--- config.mk ---
export PLATFORM = asap7
export DESIGN_NAME = mario_sprite_renderer_flat
export DESIGN_NICKNAME = d
export VERILOG_FILES = /design/src/rtl/mario_sprite_renderer_if.sv /design/src/rtl/mario_sprite_renderer.sv /design/src/flat_wrapper.sv
export SDC_FILE = /design/constraint.sdc
export NUM_CORES = 1
export LEC_CHECK = 0
export CORE_MARGIN = 2.5
export CORE_UTILIZATION = 60
export CORNER = TC
export CTS_CLUSTER_SIZE = 30
export DETAILED_ROUTE_END_ITERATION = 10
export DONT_BUFFER_PORTS = 1
export PLACE_DENSITY = 0.78
export SLEW_MARGIN = 20
export SYNTH_ARGS = -nofsm -noshare
export SYNTH_HDL_FRONTEND = slang
export SYNTH_SLANG_ARGS = --single-unit
--- constraint.sdc ---
# times in ps, capacitances in fF
create_clock -name vga_clock -period 1160 [get_ports vga_clock]
set_input_delay 116 -clock vga_clock [delete_from_list [all_inputs] [get_ports vga_clock]]
set_output_delay 116 -clock vga_clock [all_outputs]
set_load 10 [all_outputs]
--- src/rtl/mario_sprite_renderer_if.sv ---
// Pixel-stream bundle between the VGA/background path, the Mario mover,
// the sprite ROM and the sprite renderer.
interface mario_sprite_renderer_if #(
    parameter int COLOR_W = 12,
    parameter int ADDR_W  = 12
);
    // Free-running stream, one pixel per clock: no valid/ready pair and no
    // backpressure; every output is aligned with its input LATENCY edges earlier.
    logic [31:0]        mario_x;
    logic [31:0]        mario_y;
    logic               left;
    logic               right;
    logic               frame_start;
    logic [9:0]         pixel_x;
    logic [9:0]         pixel_y;
    logic               video_on;
    logic               hsync_in;
    logic               vsync_in;
    logic [COLOR_W-1:0] bg_color;
    logic [ADDR_W-1:0]  rom_addr;
    logic [COLOR_W-1:0] rom_data;
    logic [COLOR_W-1:0] pixel_color;
    logic               hsync_out;
    logic               vsync_out;
    logic               sprite_hit;

    modport master (
        output mario_x, mario_y, left, right, frame_start, pixel_x, pixel_y,
               video_on, hsync_in, vsync_in, bg_color, rom_data,
        input  rom_addr, pixel_color, hsync_out, vsync_out, sprite_hit
    );

    modport slave (
        input  mario_x, mario_y, left, right, frame_start, pixel_x, pixel_y,
               video_on, hsync_in, vsync_in, bg_color, rom_data,
        output rom_addr, pixel_color, hsync_out, vsync_out, sprite_hit
    );
endinterface

--- src/rtl/mario_sprite_renderer.sv ---
// Overlays the Mario sprite on the background stream through a 3-stage
// pipeline around a synchronous sprite ROM; position/facing latched per frame.
module mario_sprite_renderer #(
    parameter int                 MARIO_WIDTH = 42,
    parameter int                 COLOR_W     = 12,
    parameter logic [COLOR_W-1:0] TRANSPARENT = 12'hF0F,
    parameter int                 ADDR_W      = 12,
    parameter int                 ANIM_FRAMES = 8
) (
    input  logic                  vga_clock,
    input  logic                  reset_n,
    mario_sprite_renderer_if.slave bus
);
    localparam int CNT_W = (ANIM_FRAMES > 1) ? $clog2(ANIM_FRAMES) : 1;

    logic              face_q, face_d;     // 1 = facing left
    logic [31:0]       lx_q, lx_d, ly_q, ly_d;
    logic              lface_q, lface_d;
    logic              anim_q, anim_d;
    logic [CNT_W-1:0]  cnt_q, cnt_d;

    always_comb begin
        face_d  = face_q;
        lx_d    = lx_q;
        ly_d    = ly_q;
        lface_d = lface_q;
        anim_d  = anim_q;
        cnt_d   = cnt_q;
        if (bus.left & ~bus.right) begin
            face_d = 1'b1;
        end else if (bus.right & ~bus.left) begin
            face_d = 1'b0;
        end
        if (bus.frame_start) begin
            lx_d    = bus.mario_x;
            ly_d    = bus.mario_y;
            lface_d = face_q;
            // Walk cycle only advances while the sprite moved since the last frame.
            if (bus.mario_x != lx_q) begin
                if (cnt_q == CNT_W'(ANIM_FRAMES - 1)) begin
                    cnt_d  = '0;
                    anim_d = ~anim_q;
                end else begin
                    cnt_d = cnt_q + 1'b1;
                end
            end else begin
                cnt_d  = '0;
                anim_d = 1'b0;
            end
        end
    end

    always_ff @(posedge vga_clock) begin
        if (!reset_n) begin
            face_q  <= 1'b0;
            lx_q    <= 32'd0;
            ly_q    <= 32'd360;
            lface_q <= 1'b0;
            anim_q  <= 1'b0;
            cnt_q   <= '0;
        end else begin
            face_q  <= face_d;
            lx_q    <= lx_d;
            ly_q    <= ly_d;
            lface_q <= lface_d;
            anim_q  <= anim_d;
            cnt_q   <= cnt_d;
        end
    end

    logic [31:0]       px_w, py_w;
    logic              inside_c;
    logic [ADDR_W-1:0] dx_c, dy_c, col_c, addr_c;

    always_comb begin
        px_w     = {22'd0, bus.pixel_x};
        py_w     = {22'd0, bus.pixel_y};
        inside_c = bus.video_on
                 & (px_w >= lx_q) & (px_w < lx_q + 32'(MARIO_WIDTH))
                 & (py_w >= ly_q) & (py_w < ly_q + 32'(MARIO_WIDTH));
        // Offsets only matter modulo the ROM size, so keep them ADDR_W wide.
        dx_c     = ADDR_W'(px_w - lx_q);
        dy_c     = ADDR_W'(py_w - ly_q);
        col_c    = lface_q ? (ADDR_W'(MARIO_WIDTH - 1) - dx_c) : dx_c;
        addr_c   = (anim_q ? ADDR_W'(MARIO_WIDTH * MARIO_WIDTH) : '0)
                 + dy_c * ADDR_W'(MARIO_WIDTH) + col_c;
    end

    logic [ADDR_W-1:0]  rom_addr_q;
    logic               in1_q, von1_q, hs1_q, vs1_q;
    logic               in2_q, von2_q, hs2_q, vs2_q;
    logic [COLOR_W-1:0] bg1_q, bg2_q;
    logic [COLOR_W-1:0] color_q, color_d;
    logic               hit_q, hit_d, hs_out_q, vs_out_q;

    always_comb begin
        color_d = bg2_q;
        hit_d   = 1'b0;
        if (!von2_q) begin
            color_d = '0;
        end else if (in2_q && (bus.rom_data != TRANSPARENT)) begin
            color_d = bus.rom_data;
            hit_d   = 1'b1;
        end
    end

    always_ff @(posedge vga_clock) begin
        if (!reset_n) begin
            rom_addr_q <= '0;
            in1_q      <= 1'b0;
            von1_q     <= 1'b0;
            bg1_q      <= '0;
            hs1_q      <= 1'b1;
            vs1_q      <= 1'b1;
            in2_q      <= 1'b0;
            von2_q     <= 1'b0;
            bg2_q      <= '0;
            hs2_q      <= 1'b1;
            vs2_q      <= 1'b1;
            color_q    <= '0;
            hit_q      <= 1'b0;
            hs_out_q   <= 1'b1;
            vs_out_q   <= 1'b1;
        end else begin
            if (inside_c) begin
                rom_addr_q <= addr_c;
            end
            in1_q    <= inside_c;
            von1_q   <= bus.video_on;
            bg1_q    <= bus.bg_color;
            hs1_q    <= bus.hsync_in;
            vs1_q    <= bus.vsync_in;
            in2_q    <= in1_q;
            von2_q   <= von1_q;
            bg2_q    <= bg1_q;
            hs2_q    <= hs1_q;
            vs2_q    <= vs1_q;
            color_q  <= color_d;
            hit_q    <= hit_d;
            hs_out_q <= hs2_q;
            vs_out_q <= vs2_q;
        end
    end

    assign bus.rom_addr    = rom_addr_q;
    assign bus.pixel_color = color_q;
    assign bus.sprite_hit  = hit_q;
    assign bus.hsync_out   = hs_out_q;
    assign bus.vsync_out   = vs_out_q;
endmodule

--- src/flat_wrapper.sv ---
// flat-port wrapper written by rule: the top's interface ports become plain ports
module mario_sprite_renderer_flat 
#(
    parameter int                 MARIO_WIDTH = 42,
    parameter int                 COLOR_W     = 12,
    parameter logic [COLOR_W-1:0] TRANSPARENT = 12'hF0F,
    parameter int                 ADDR_W      = 12,
    parameter int                 ANIM_FRAMES = 8
)
  (vga_clock, reset_n, bus_mario_x, bus_mario_y, bus_left, bus_right, bus_frame_start, bus_pixel_x, bus_pixel_y, bus_video_on, bus_hsync_in, bus_vsync_in, bus_bg_color, bus_rom_data, bus_rom_addr, bus_pixel_color, bus_hsync_out, bus_vsync_out, bus_sprite_hit);
  mario_sprite_renderer_if #(.COLOR_W(COLOR_W), .ADDR_W(ADDR_W)) bus_i ();
  input  logic vga_clock;
  input  logic reset_n;
  input wire logic [$bits(bus_i.mario_x)-1:0] bus_mario_x;
  input wire logic [$bits(bus_i.mario_y)-1:0] bus_mario_y;
  input wire logic [$bits(bus_i.left)-1:0] bus_left;
  input wire logic [$bits(bus_i.right)-1:0] bus_right;
  input wire logic [$bits(bus_i.frame_start)-1:0] bus_frame_start;
  input wire logic [$bits(bus_i.pixel_x)-1:0] bus_pixel_x;
  input wire logic [$bits(bus_i.pixel_y)-1:0] bus_pixel_y;
  input wire logic [$bits(bus_i.video_on)-1:0] bus_video_on;
  input wire logic [$bits(bus_i.hsync_in)-1:0] bus_hsync_in;
  input wire logic [$bits(bus_i.vsync_in)-1:0] bus_vsync_in;
  input wire logic [$bits(bus_i.bg_color)-1:0] bus_bg_color;
  input wire logic [$bits(bus_i.rom_data)-1:0] bus_rom_data;
  output wire logic [$bits(bus_i.rom_addr)-1:0] bus_rom_addr;
  output wire logic [$bits(bus_i.pixel_color)-1:0] bus_pixel_color;
  output wire logic [$bits(bus_i.hsync_out)-1:0] bus_hsync_out;
  output wire logic [$bits(bus_i.vsync_out)-1:0] bus_vsync_out;
  output wire logic [$bits(bus_i.sprite_hit)-1:0] bus_sprite_hit;
  assign bus_i.mario_x = bus_mario_x;
  assign bus_i.mario_y = bus_mario_y;
  assign bus_i.left = bus_left;
  assign bus_i.right = bus_right;
  assign bus_i.frame_start = bus_frame_start;
  assign bus_i.pixel_x = bus_pixel_x;
  assign bus_i.pixel_y = bus_pixel_y;
  assign bus_i.video_on = bus_video_on;
  assign bus_i.hsync_in = bus_hsync_in;
  assign bus_i.vsync_in = bus_vsync_in;
  assign bus_i.bg_color = bus_bg_color;
  assign bus_i.rom_data = bus_rom_data;
  assign bus_rom_addr = bus_i.rom_addr;
  assign bus_pixel_color = bus_i.pixel_color;
  assign bus_hsync_out = bus_i.hsync_out;
  assign bus_vsync_out = bus_i.vsync_out;
  assign bus_sprite_hit = bus_i.sprite_hit;
  mario_sprite_renderer #(.MARIO_WIDTH(MARIO_WIDTH), .COLOR_W(COLOR_W), .TRANSPARENT(TRANSPARENT), .ADDR_W(ADDR_W), .ANIM_FRAMES(ANIM_FRAMES)) u_core (.vga_clock(vga_clock), .reset_n(reset_n), .bus(bus_i));
endmodule
==> run summary, run 1 <==
Number of remaining DRC errors - 0
Setup crit end kind - flip-flop
Critical Path RT - 1236 ps
Drt wl/cell - 2.336 um
Fin crit period - 991.9 ps
Pins Over Slew Limit - 0
Sink Count - 129
Syn Nets - 1114
Die Y - 19.52 um
CP max stage delay - 109 ps
Clock Latency Late Sink - 85 ps
CP Launch Type - flip-flop
Power per Cell Area - 4610 nW/um^2
First DRT Iteration DRCs - 268
DP HPWL - 1924 um
Routed WL - 2450 um
Setup CP Type - reg2reg
Clock root buffer - BUFx4
CTS tree - done
Chip width - 19.52 um
Slew HR - 0.3674
Pin count of the biggest net entering global routing - 96
Drt first pass iters - 4
Nets - 1071
Clk pin slew, worst setup/hold paths - 18 ps
H-tree depth - 4
Post-route cell area - 132.8 um^2
Layout Utilization - 0.6412
#FFs+latches synth - 129
Ant diodes - 0
Initial core utilization - 0.6112
Post-synthesis simple-gate area fraction - 0.2305
Syn Inst Count - 973
Fin Setup TNS - 0 ps
Largest family of logic cells by synthesized area - simple AND/OR/NAND/NOR gates
Peak Freq - 1008 MHz
Comb pwr share - 0.498
Yosys cell types - 44
Hold Buf Count CTS - 0
Reg-to-reg slack, setup - 168 ps
I/O Buffers - 0
Num ports - 143
Clock buffer depth - 2
Core Area - 207.1 um^2
Share of cells above drive strength 1 - 0.3786
Most frequent cells in the layout - DFFHQNx1, NAND2x1, INVx1
Sequential fraction of design power - 0.243
DRT antenna net count - 0
Tightest Pin Transition - 202.4 ps
Net Sw Frac - 0.3639
Post-CTS Setup Repair Bufs - 0
Max rail drop VDD - 2.886 mV
CTS buffer count - 17
Period utilisation layout - 0.8551
Unrepaired setup endpoints after global routing - false
Clock power frac - 0.258
Crit-path most repeated cell - FAx1
First-pass GRT wire length - 3843 um
Post-Place Cell Area - 124.9 um^2
Vias in the first global route - 7578
Layout Skew - 5.970 ps
Register area share after synthesis - 0.2972
Via count - 8085
Final hold violations - 0
Area share of fa/ha/maj cells after synthesis - 0.06002
Fillers - 1046
Avg Cell Area, Syn - 0.1301 um^2
Post-synthesis xor/xnor area fraction - 0.1319
Cell Rows - 53
Post-synthesis cell area - 126.6 um^2
Cts repair resizes - 0
Vias per cell - 7.707
Compound-gate portion of the synthesized area - 0.2075
P&R area growth vs syn - 4.907%
Sw Pwr - 222.7 uW
Global route overflow - 0
Status - complete, no violations
Top FF cell, synth - DFFHQNx1
Static Leak - 0.1028 uW
GRT Util Overall - 0.07650
Async set-reset flop share out of synthesis - 0
Hold crit path type - in2reg
Crit-path max FO - 4
Leading cell type in the layout, fill and taps excluded - DFFHQNx1
CP max-delay cell - FAx1
Finish-stage setup viols - 0
Internal power - 389.3 uW
Max-cap violations - 0
Yosys warnings - 1
Total die area - 381.2 um^2
GPL Wtd Cong - 0.5454
Arr. time, crit path - 1068 ps
-- through the flow --
| step | worst slack, ps | hold WS [ps] | std cells | power [uW] |
|---|---|---|---|---|
| CTS | 166.7 | 30.00 | 1049 | 616.6 |
| floorplan | 162.9 | 45.68 | 973 | 439.3 |
| global placement | 146.8 | 45.88 | 1017 | 456.7 |
| global route | 126.7 | 24.91 | 1049 | 634.9 |
| finish | 168.1 | 32.56 | 1049 | 612.2 |
| detailed placement | 132.4 | 46.03 | 1017 | 460.0 |
-- critical path: cells and delay by family, from the launching register on --
kind	cells	cell delay (ps)
AO/OA/AOI/OAI	2	55
XOR/XNOR	5	170
adder cells (fa/ha/maj)	11	437
buffers and inverters	3	49
flip-flops	1	70
AND/OR/NAND/NOR	7	199
-- final cells by class --
class                   count  area [um^2]  share of cell area
clock inverters            13        3.660             0.02756
multi-input cells         684        79.72              0.6004
flip-flops and latches    129        37.62              0.2833
inverters                  95        4.184             0.03151
repair buffers              3       0.2624            0.001977
clock buffers              19        4.243             0.03195
well taps                 106        3.091             0.02328
-- registers in the layout (all words and copies together) (netlist names), 3 cells and up --
signal,cells
u_core.bg2_q,12
u_core.ly_q,32
u_core.bus.rom_addr,12
u_core.cnt_q,3
u_core.lx_q,32
u_core.bg1_q,12
u_core.bus.pixel_color,12
-- synthesized netlist by cell type, drive strengths merged, types with 4 or more instances --
library cell	instances	area [um^2]
OR4	27	2.756
AO21	38	3.324
OR2	22	1.954
AO32	10	1.166
AND5	14	1.633
XNOR2	82	13.17
AND4	16	1.648
MAJ	19	2.493
OA21	28	2.858
OAI22	5	0.7290
AO31	4	0.9331
NAND2	114	9.973
OR5	6	0.6998
AO221	5	0.7290
INV	95	4.155
DFFHQN	129	37.62
XOR2	22	3.528
AND3	10	0.8748
FA	25	5.103
OA22	5	0.7290
OR3	23	2.012
BUF	65	5.074
OAI21	6	0.6998
AOI21	10	1.166
OA211	92	10.73
NOR2	40	3.499
AND2	38	3.324
AO22	4	0.5249
-- power by group through the flow --
stage | Combinational, uW | Clock (uW) | Sequential (uW)
floorplan | 291 | 0 | 148
finish | 305 | 158 | 149
global route | 321 | 164 | 149
CTS | 308 | 160 | 149
detailed placement | 307 | 0 | 153
global placement | 303 | 0 | 153
-- path summary, 6_finish.rpt --
check	startpoint	endpoint	cells past startpoint
worst min-delay path	bus_bg_color[6]	u_core.bg1_q[6]$_SDFF_PN0_	1
worst min register to register	u_core.hs1_q$_SDFF_PN1_	u_core.hs2_q$_SDFF_PN1_	1
worst max-delay path	u_core.lx_q[0]$_SDFFE_PN0P_	u_core.bus.rom_addr[11]$_SDFFE_PN0P_	28
worst max register to register	u_core.lx_q[0]$_SDFFE_PN0P_	u_core.bus.rom_addr[11]$_SDFFE_PN0P_	28
-- routing by layer --
metal  wire length, um  track usage  part of all wire
M2                 882       0.1570              0.36
M3                1078       0.1382              0.44
M4                 323      0.04880              0.13
M5                 165      0.03400             0.067
M6                   0            0                 0
M7                   0            0                 0
-- kinds of logic (layout without fill, tap and decap cells) --
kind of cell | Yosys count | after routing
and+or+nand+nor | 315 | 315
adders and majority gates | 44 | 44
DFF | 129 | 129
buffers and inverters | 160 | 130
AOI/OAI and AO/OA | 221 | 221
xor gates and xnor gates | 104 | 104
Note: power is estimated with default switching activity, not from simulation.
==> run 2, diff against run 1 <==
- CORE_UTILIZATION: 60 -> 55
- PLACE_DENSITY: 0.78 -> 0.73
==> run summary, run 2 (same netlist as run 1, synthesis figures left out) <==
Status - complete, no violations
Unrepaired setup endpoints after global routing - false
P&R area growth vs syn - 4.838% (about the same)
Fin Setup TNS - 0 ps (unchanged)
GPL Wtd Cong - 0.5414 (-0.73%)
Initial core utilization - 0.5637 (-0.04747)
Crit-path cells - FAx1 -> NOR2x1 -> INVx1 -> FAx1 -> INVx1 -> AO32x1 -> FAx1 -> INVx1 -> FAx1 -> FAx1 -> MAJx2 -> MAJx2 -> FAx1 -> INVx1 -> FAx1 -> XOR2x2 -> XNOR2x2 -> XNOR2x2 -> XNOR2x2 -> AO21x1 -> AND3x1 -> OR3x1 -> AO32x1
Via count - 8138 (+0.66%)
Hold crit path type - in2reg
Hold Buf Count CTS - 0 (unchanged)
CP bufs+invs - 4 (+1)
Placed Cells - 1021 (+0.39%)
Clk pin slew, worst setup/hold paths - 17 ps (about the same)
Pre-CTS setup slack - 130.3 ps (-2.078 ps)
Final hold violations - 0 (unchanged)
RR Endpoint - u_core.bus.rom_addr[11]$_SDFFE_PN0P_
I/O Buffers - 0 (unchanged)
Cts repair resizes - 0 (unchanged)
Max rail drop VDD - 3.629 mV (+26%)
Most frequent cells in the layout - DFFHQNx1, NAND2x1, INVx1
Core Area - 224.5 um^2 (+8.4%)
Nets - 1071 (unchanged)
CP max-delay cell - FAx1
Routed WL - 2505 um (+2.2%)
Crit-path most repeated cell - FAx1
CP delay by family, top - adder cells
Layout Utilization - 0.5910 (-0.05018)
Vias in the first global route - 7553 (-0.33%)
Arr. time, crit path - 1070 ps (+2 ps)
Num ports - 143 (unchanged)
Chip width - 20.17 um (+3.3%)
Min-Delay Path Depth - 1 (unchanged)
Number of remaining DRC errors - 0 (unchanged)
Clock buffer depth - 2 (unchanged)
Max-cap violations - 0 (unchanged)
Power per Cell Area - 4642 nW/um^2 (+0.69%)
Final WS setup - 166.8 ps (-1.239 ps)
Drt first pass iters - 4 (unchanged)
Reg2reg start - u_core.ly_q[1]$_SDFFE_PN0P_
Tightest Pin Transition - 210.2 ps (+7.729 ps)
Finish-stage setup viols - 0 (unchanged)
Sink Count - 129 (unchanged)
H-tree depth - 4 (unchanged)
Min-delay src - bus_bg_color[6]
Crit-path max FO - 14 (+10)
Multi-input gate area - 79.72 um^2 (unchanged)
Finished Layout Cells - 1053 (+0.38%)
Fin crit period - 993.2 ps (+1.239 ps)
CP Launch Type - flip-flop
CTS tree - done
Drt wl/cell - 2.379 um (+1.9%)
Cell Rows - 55 (+3.8%)
Worst Reg-to-Reg Cells - 23 (-18%)
Setup crit end kind - flip-flop
First DRT Iteration DRCs - 247 (-7.8%)
First-pass GRT wire length - 3866 um (+0.60%)
Critical Path RT - 1237 ps (about the same)
Setup CP Type - reg2reg
Slew HR - 0.3432 (-0.02415)
Pins Over Slew Limit - 0 (unchanged)
DP HPWL - 1969 um (+2.3%)
Clock Latency Late Sink - 87 ps (+2 ps)
Period utilisation layout - 0.8562 (+0.001068)
Total die area - 406.8 um^2 (+6.7%)
Critical path depth - 23 (-18%)
Top Registers - u_core.lx_q (32), u_core.ly_q (32)
Global route overflow - 0 (unchanged)
Hold EP - u_core.bg1_q[6]$_SDFF_PN0_
Die Y - 20.17 um (+3.3%)
Reg-to-reg slack, setup - 167 ps (about the same)
CP max stage delay - 134 ps (+24 ps)
Ant diodes - 0 (unchanged)
CTS buffer count - 17 (unchanged)
Vias per cell - 7.728 (+0.27%)
Pwr Total - 616.0 uW (+0.63%)
Static Leak - 0.1028 uW (about the same)
GRT Util Overall - 0.07287 (-0.003630)
Fillers - 1096 (+4.8%)
Share of cells above drive strength 1 - 0.3786 (unchanged)
Register area - 37.62 um^2 (unchanged)
Leading cell type in the layout, fill and taps excluded - DFFHQNx1
Pin count of the biggest net entering global routing - 96 (unchanged)
Peak Freq - 1007 MHz (-0.12%)
DRT antenna net count - 0 (unchanged)
Layout Skew - 7.643 ps (+1.673 ps)
Clock root buffer - BUFx4
Post-CTS Setup Repair Bufs - 0 (unchanged)
-- run 2: changes by cell type in the layout (fill, tap and decap cells not counted) --
cell | before | now
INVx6 | 1 | 2
INVx3 | 2 | 1
CKINVDCx6p67 | 3 | 2
INVx5 | 0 | 1
-- run 2: cell type report --
class	count	share of cell area
clock inverter	13	0.02604
timing repair buffer	3	0.001978
sequential	129	0.2835
clock buffer	19	0.03197
tap	110	0.02417
inverter	95	0.03153
multi-input combinational	684	0.6008
-- run 2: per-stage QoR --
step                      area, um^2  hold WS, ps
final                          132.7        31.06
after global routing           132.7        25.66
after CTS                      132.7        28.96
after detailed placement       125.0        46.27
after global placement         125.0        45.99
after floorplan                126.6        45.68
-- run 2: how the worst max path moves through the flow --
stage,slack [ps],endpoint,startpoint
6_report,167,u_core.bus.rom_addr[11]$_SDFFE_PN0P_,u_core.ly_q[1]$_SDFFE_PN0P_
5_1_grt,120,u_core.bus.rom_addr[11]$_SDFFE_PN0P_,u_core.ly_q[1]$_SDFFE_PN0P_
4_1_cts,158,u_core.bus.rom_addr[11]$_SDFFE_PN0P_,u_core.ly_q[1]$_SDFFE_PN0P_
3_5_place_dp,130,u_core.bus.rom_addr[11]$_SDFFE_PN0P_,bus_pixel_x[0]
3_3_place_gp,147,u_core.bus.rom_addr[11]$_SDFFE_PN0P_,bus_pixel_x[0]
2_1_floorplan,163,u_core.bus.rom_addr[11]$_SDFFE_PN0P_,bus_pixel_x[0]
-- run 2: routing by layer --
layer,track usage,vias to the layer above,wire length [um]
M3,0.1308,450,1095
M4,0.04423,95,325
M2,0.1494,4373,903
M6,0,0,0
M1,-,3220,-
M5,0.03610,0,181
M7,0,-,0
-- run 2: where the power goes --
| part | total [uW] | internal (uW) | leakage, uW | switching [uW] |
|---|---|---|---|---|
| sequential | 149 | 138 | 0.0290 | 11.2 |
| combinational | 309 | 165 | 0.0651 | 144 |
| clock | 158 | 87.0 | 0.00877 | 71.5 |
==> run 3, diff against run 2 <==
- CTS_BUF_LIST: unset -> BUFx2_ASAP7_75t_R
- RECOVER_POWER: unset -> 25
==> run summary, run 3 (same netlist as run 1, synthesis figures left out) <==
Period utilisation layout - 0.8591 (+0.002916)
Sink Count - 129 (unchanged)
I/O Buffers - 0 (unchanged)
Clock root buffer - BUFx2
CP max-delay cell - FAx1
Unrepaired setup endpoints after global routing - false
Internal power - 327.3 uW (-16%)
Drt wl/cell - 2.365 um (-0.60%)
Peak Freq - 1003 MHz (-0.34%)
Crit-path max FO - 8 (-6)
Ant diodes - 0 (unchanged)
Cts repair resizes - 0 (unchanged)
DRT antenna net count - 0 (unchanged)
Comb pwr share - 0.562 (+0.061)
CP bufs+invs - 3 (-1)
Routed WL - 2490 um (-0.60%)
CTS tree - done
Power per Cell Area - 4225 nW/um^2 (-9.0%)
Clk pin slew, worst setup/hold paths - 49 ps (+32 ps)
CP delay by family, top - adder cells
H-tree depth - 4 (unchanged)
DP HPWL - 1969 um (unchanged)
Chip width - 20.17 um (unchanged)
Pin count of the biggest net entering global routing - 96 (unchanged)
Layout Skew - 10.25 ps (+2.603 ps)
Slew HR - -0.8013 (-1.145)
Sequential fraction of design power - 0.269 (+0.027)
Initial core utilization - 0.5637 (unchanged)
Static Leak - 0.09764 uW (-5.0%)
Max-cap violations - 1 (+1)
Hold crit path type - in2reg
Cell Rows - 55 (unchanged)
Clock Latency Late Sink - 90 ps (+3 ps)
Global route overflow - 0 (unchanged)
Fillers - 1129 (+3.0%)
Max rail drop VDD - 3.557 mV (-2.0%)
Fin crit period - 996.6 ps (+3.383 ps)
Finish-stage setup viols - 0 (unchanged)
Status - finished with violations
CTS buffer count - 17 (unchanged)
Vias in the first global route - 7470 (-1.1%)
Arr. time, crit path - 1070 ps (about the same)
Clock power frac - 0.169 (-0.088)
Hold Buf Count CTS - 0 (unchanged)
Die Y - 20.17 um (unchanged)
Num ports - 143 (unchanged)
Failing checks - capacitance limit, slew limit
CP Launch Type - flip-flop
Share of cells above drive strength 1 - 0.3775 (-0.001060)
First DRT Iteration DRCs - 232 (-6.1%)
Setup CP Type - reg2reg
Nets - 1071 (unchanged)
Final hold violations - 0 (unchanged)
Setup crit end kind - flip-flop
Vias per cell - 7.696 (-0.42%)
Via count - 8104 (-0.42%)
Number of remaining DRC errors - 0 (unchanged)
P&R area growth vs syn - 2.569%
Drt first pass iters - 4 (unchanged)
Crit-path most repeated cell - FAx1
Total die area - 406.8 um^2 (unchanged)
GPL Wtd Cong - 0.5414 (unchanged)
Post-CTS Setup Repair Bufs - 0 (unchanged)
Clock buffer depth - 2 (unchanged)
Leading cell type in the layout, fill and taps excluded - DFFHQNx1
Core Area - 224.5 um^2 (unchanged)
GRT Util Overall - 0.07211 (-0.0007615)
Most frequent cells in the layout - DFFHQNx1, NAND2x1, INVx1
Pins Over Slew Limit - 72 (+72)
CP max stage delay - 108 ps (-26 ps)
Critical Path RT - 1233 ps (-4 ps)
Top Registers - u_core.lx_q (32), u_core.ly_q (32)
First-pass GRT wire length - 3825 um (-1.1%)
Tightest Pin Transition - 576.4 ps (+366.2 ps)
Net Sw Frac - 0.4030 (+0.03552)
Sw Pwr - 221.0 uW (-2.4%)
Fin Setup TNS - 0 ps (unchanged)
Pwr Total - 548.4 uW (-11%)
[run 3: cell count changes in the layout (fill, tap and decap cells not counted)]
cell / change
BUFx24: -2
BUFx3: -1
INVx3: -1
BUFx10: -16
BUFx4: -1
INVx4: +2
BUFx2: +18
INVx1: +1
[run 3: power groups by stage]
stage	Combinational, uW	Sequential (uW)	Clock, uW
2_1_floorplan	291	148	0
3_3_place_gp	306	153	0
3_5_place_dp	309	153	0
4_1_cts	310	148	93.8
5_1_grt	324	148	98.1
6_report	308	148	92.5
[run 3: routing by layer]
metal / up-vias / GRT usage / wire length (um)
M4: 95 / 0.04622 / 322
M1: 3220 / - / -
M7: - / 0 / 0
M6: 0 / 0 / 0
M2: 4374 / 0.1488 / 912
M5: 0 / 0.03260 / 170
M3: 415 / 0.1291 / 1085
[run 3: cell type report]
| type | instances | area [um^2] | share of cell area |
|---|---|---|---|
| timing repair buffer | 3 | 0.2479 | 0.001909 |
| clock inverter | 15 | 3.630 | 0.02797 |
| inverter | 95 | 4.155 | 0.03201 |
| multi-input combinational | 684 | 79.72 | 0.6141 |
| tap | 110 | 3.208 | 0.02471 |
| sequential | 129 | 37.62 | 0.2898 |
| clock buffer | 17 | 1.239 | 0.009546 |
[run 3: through the flow]
stage / hold slack [ps] / std cells / cell area (um^2) / util / setup WS (ps)
4_1_cts: 16.58 / 1053 / 129.9 / 0.5784 / 158.4
5_1_grt: 8.477 / 1053 / 129.8 / 0.5782 / 120.9
2_1_floorplan: 45.68 / 973 / 126.6 / - / 162.9
6_report: 19.76 / 1053 / 129.8 / 0.5782 / 163.4
3_3_place_gp: 45.99 / 1021 / 125.0 / 0.5567 / 146.6
3_5_place_dp: 46.27 / 1021 / 125.0 / 0.5567 / 130.3
[run 3: final timing paths]
path              cells after the start                                    to  slack (ps)                   startpoint
setup / recovery                     27  u_core.bus.rom_addr[11]$_SDFFE_PN0P_         163  u_core.lx_q[1]$_SDFFE_PN0P_
hold / removal                        1           u_core.bg1_q[11]$_SDFF_PN0_          20             bus_bg_color[11]
setup reg to reg                     27  u_core.bus.rom_addr[11]$_SDFFE_PN0P_         163  u_core.lx_q[1]$_SDFFE_PN0P_
hold reg to reg                       1               u_core.hs2_q$_SDFF_PN1_          37      u_core.hs1_q$_SDFF_PN1_
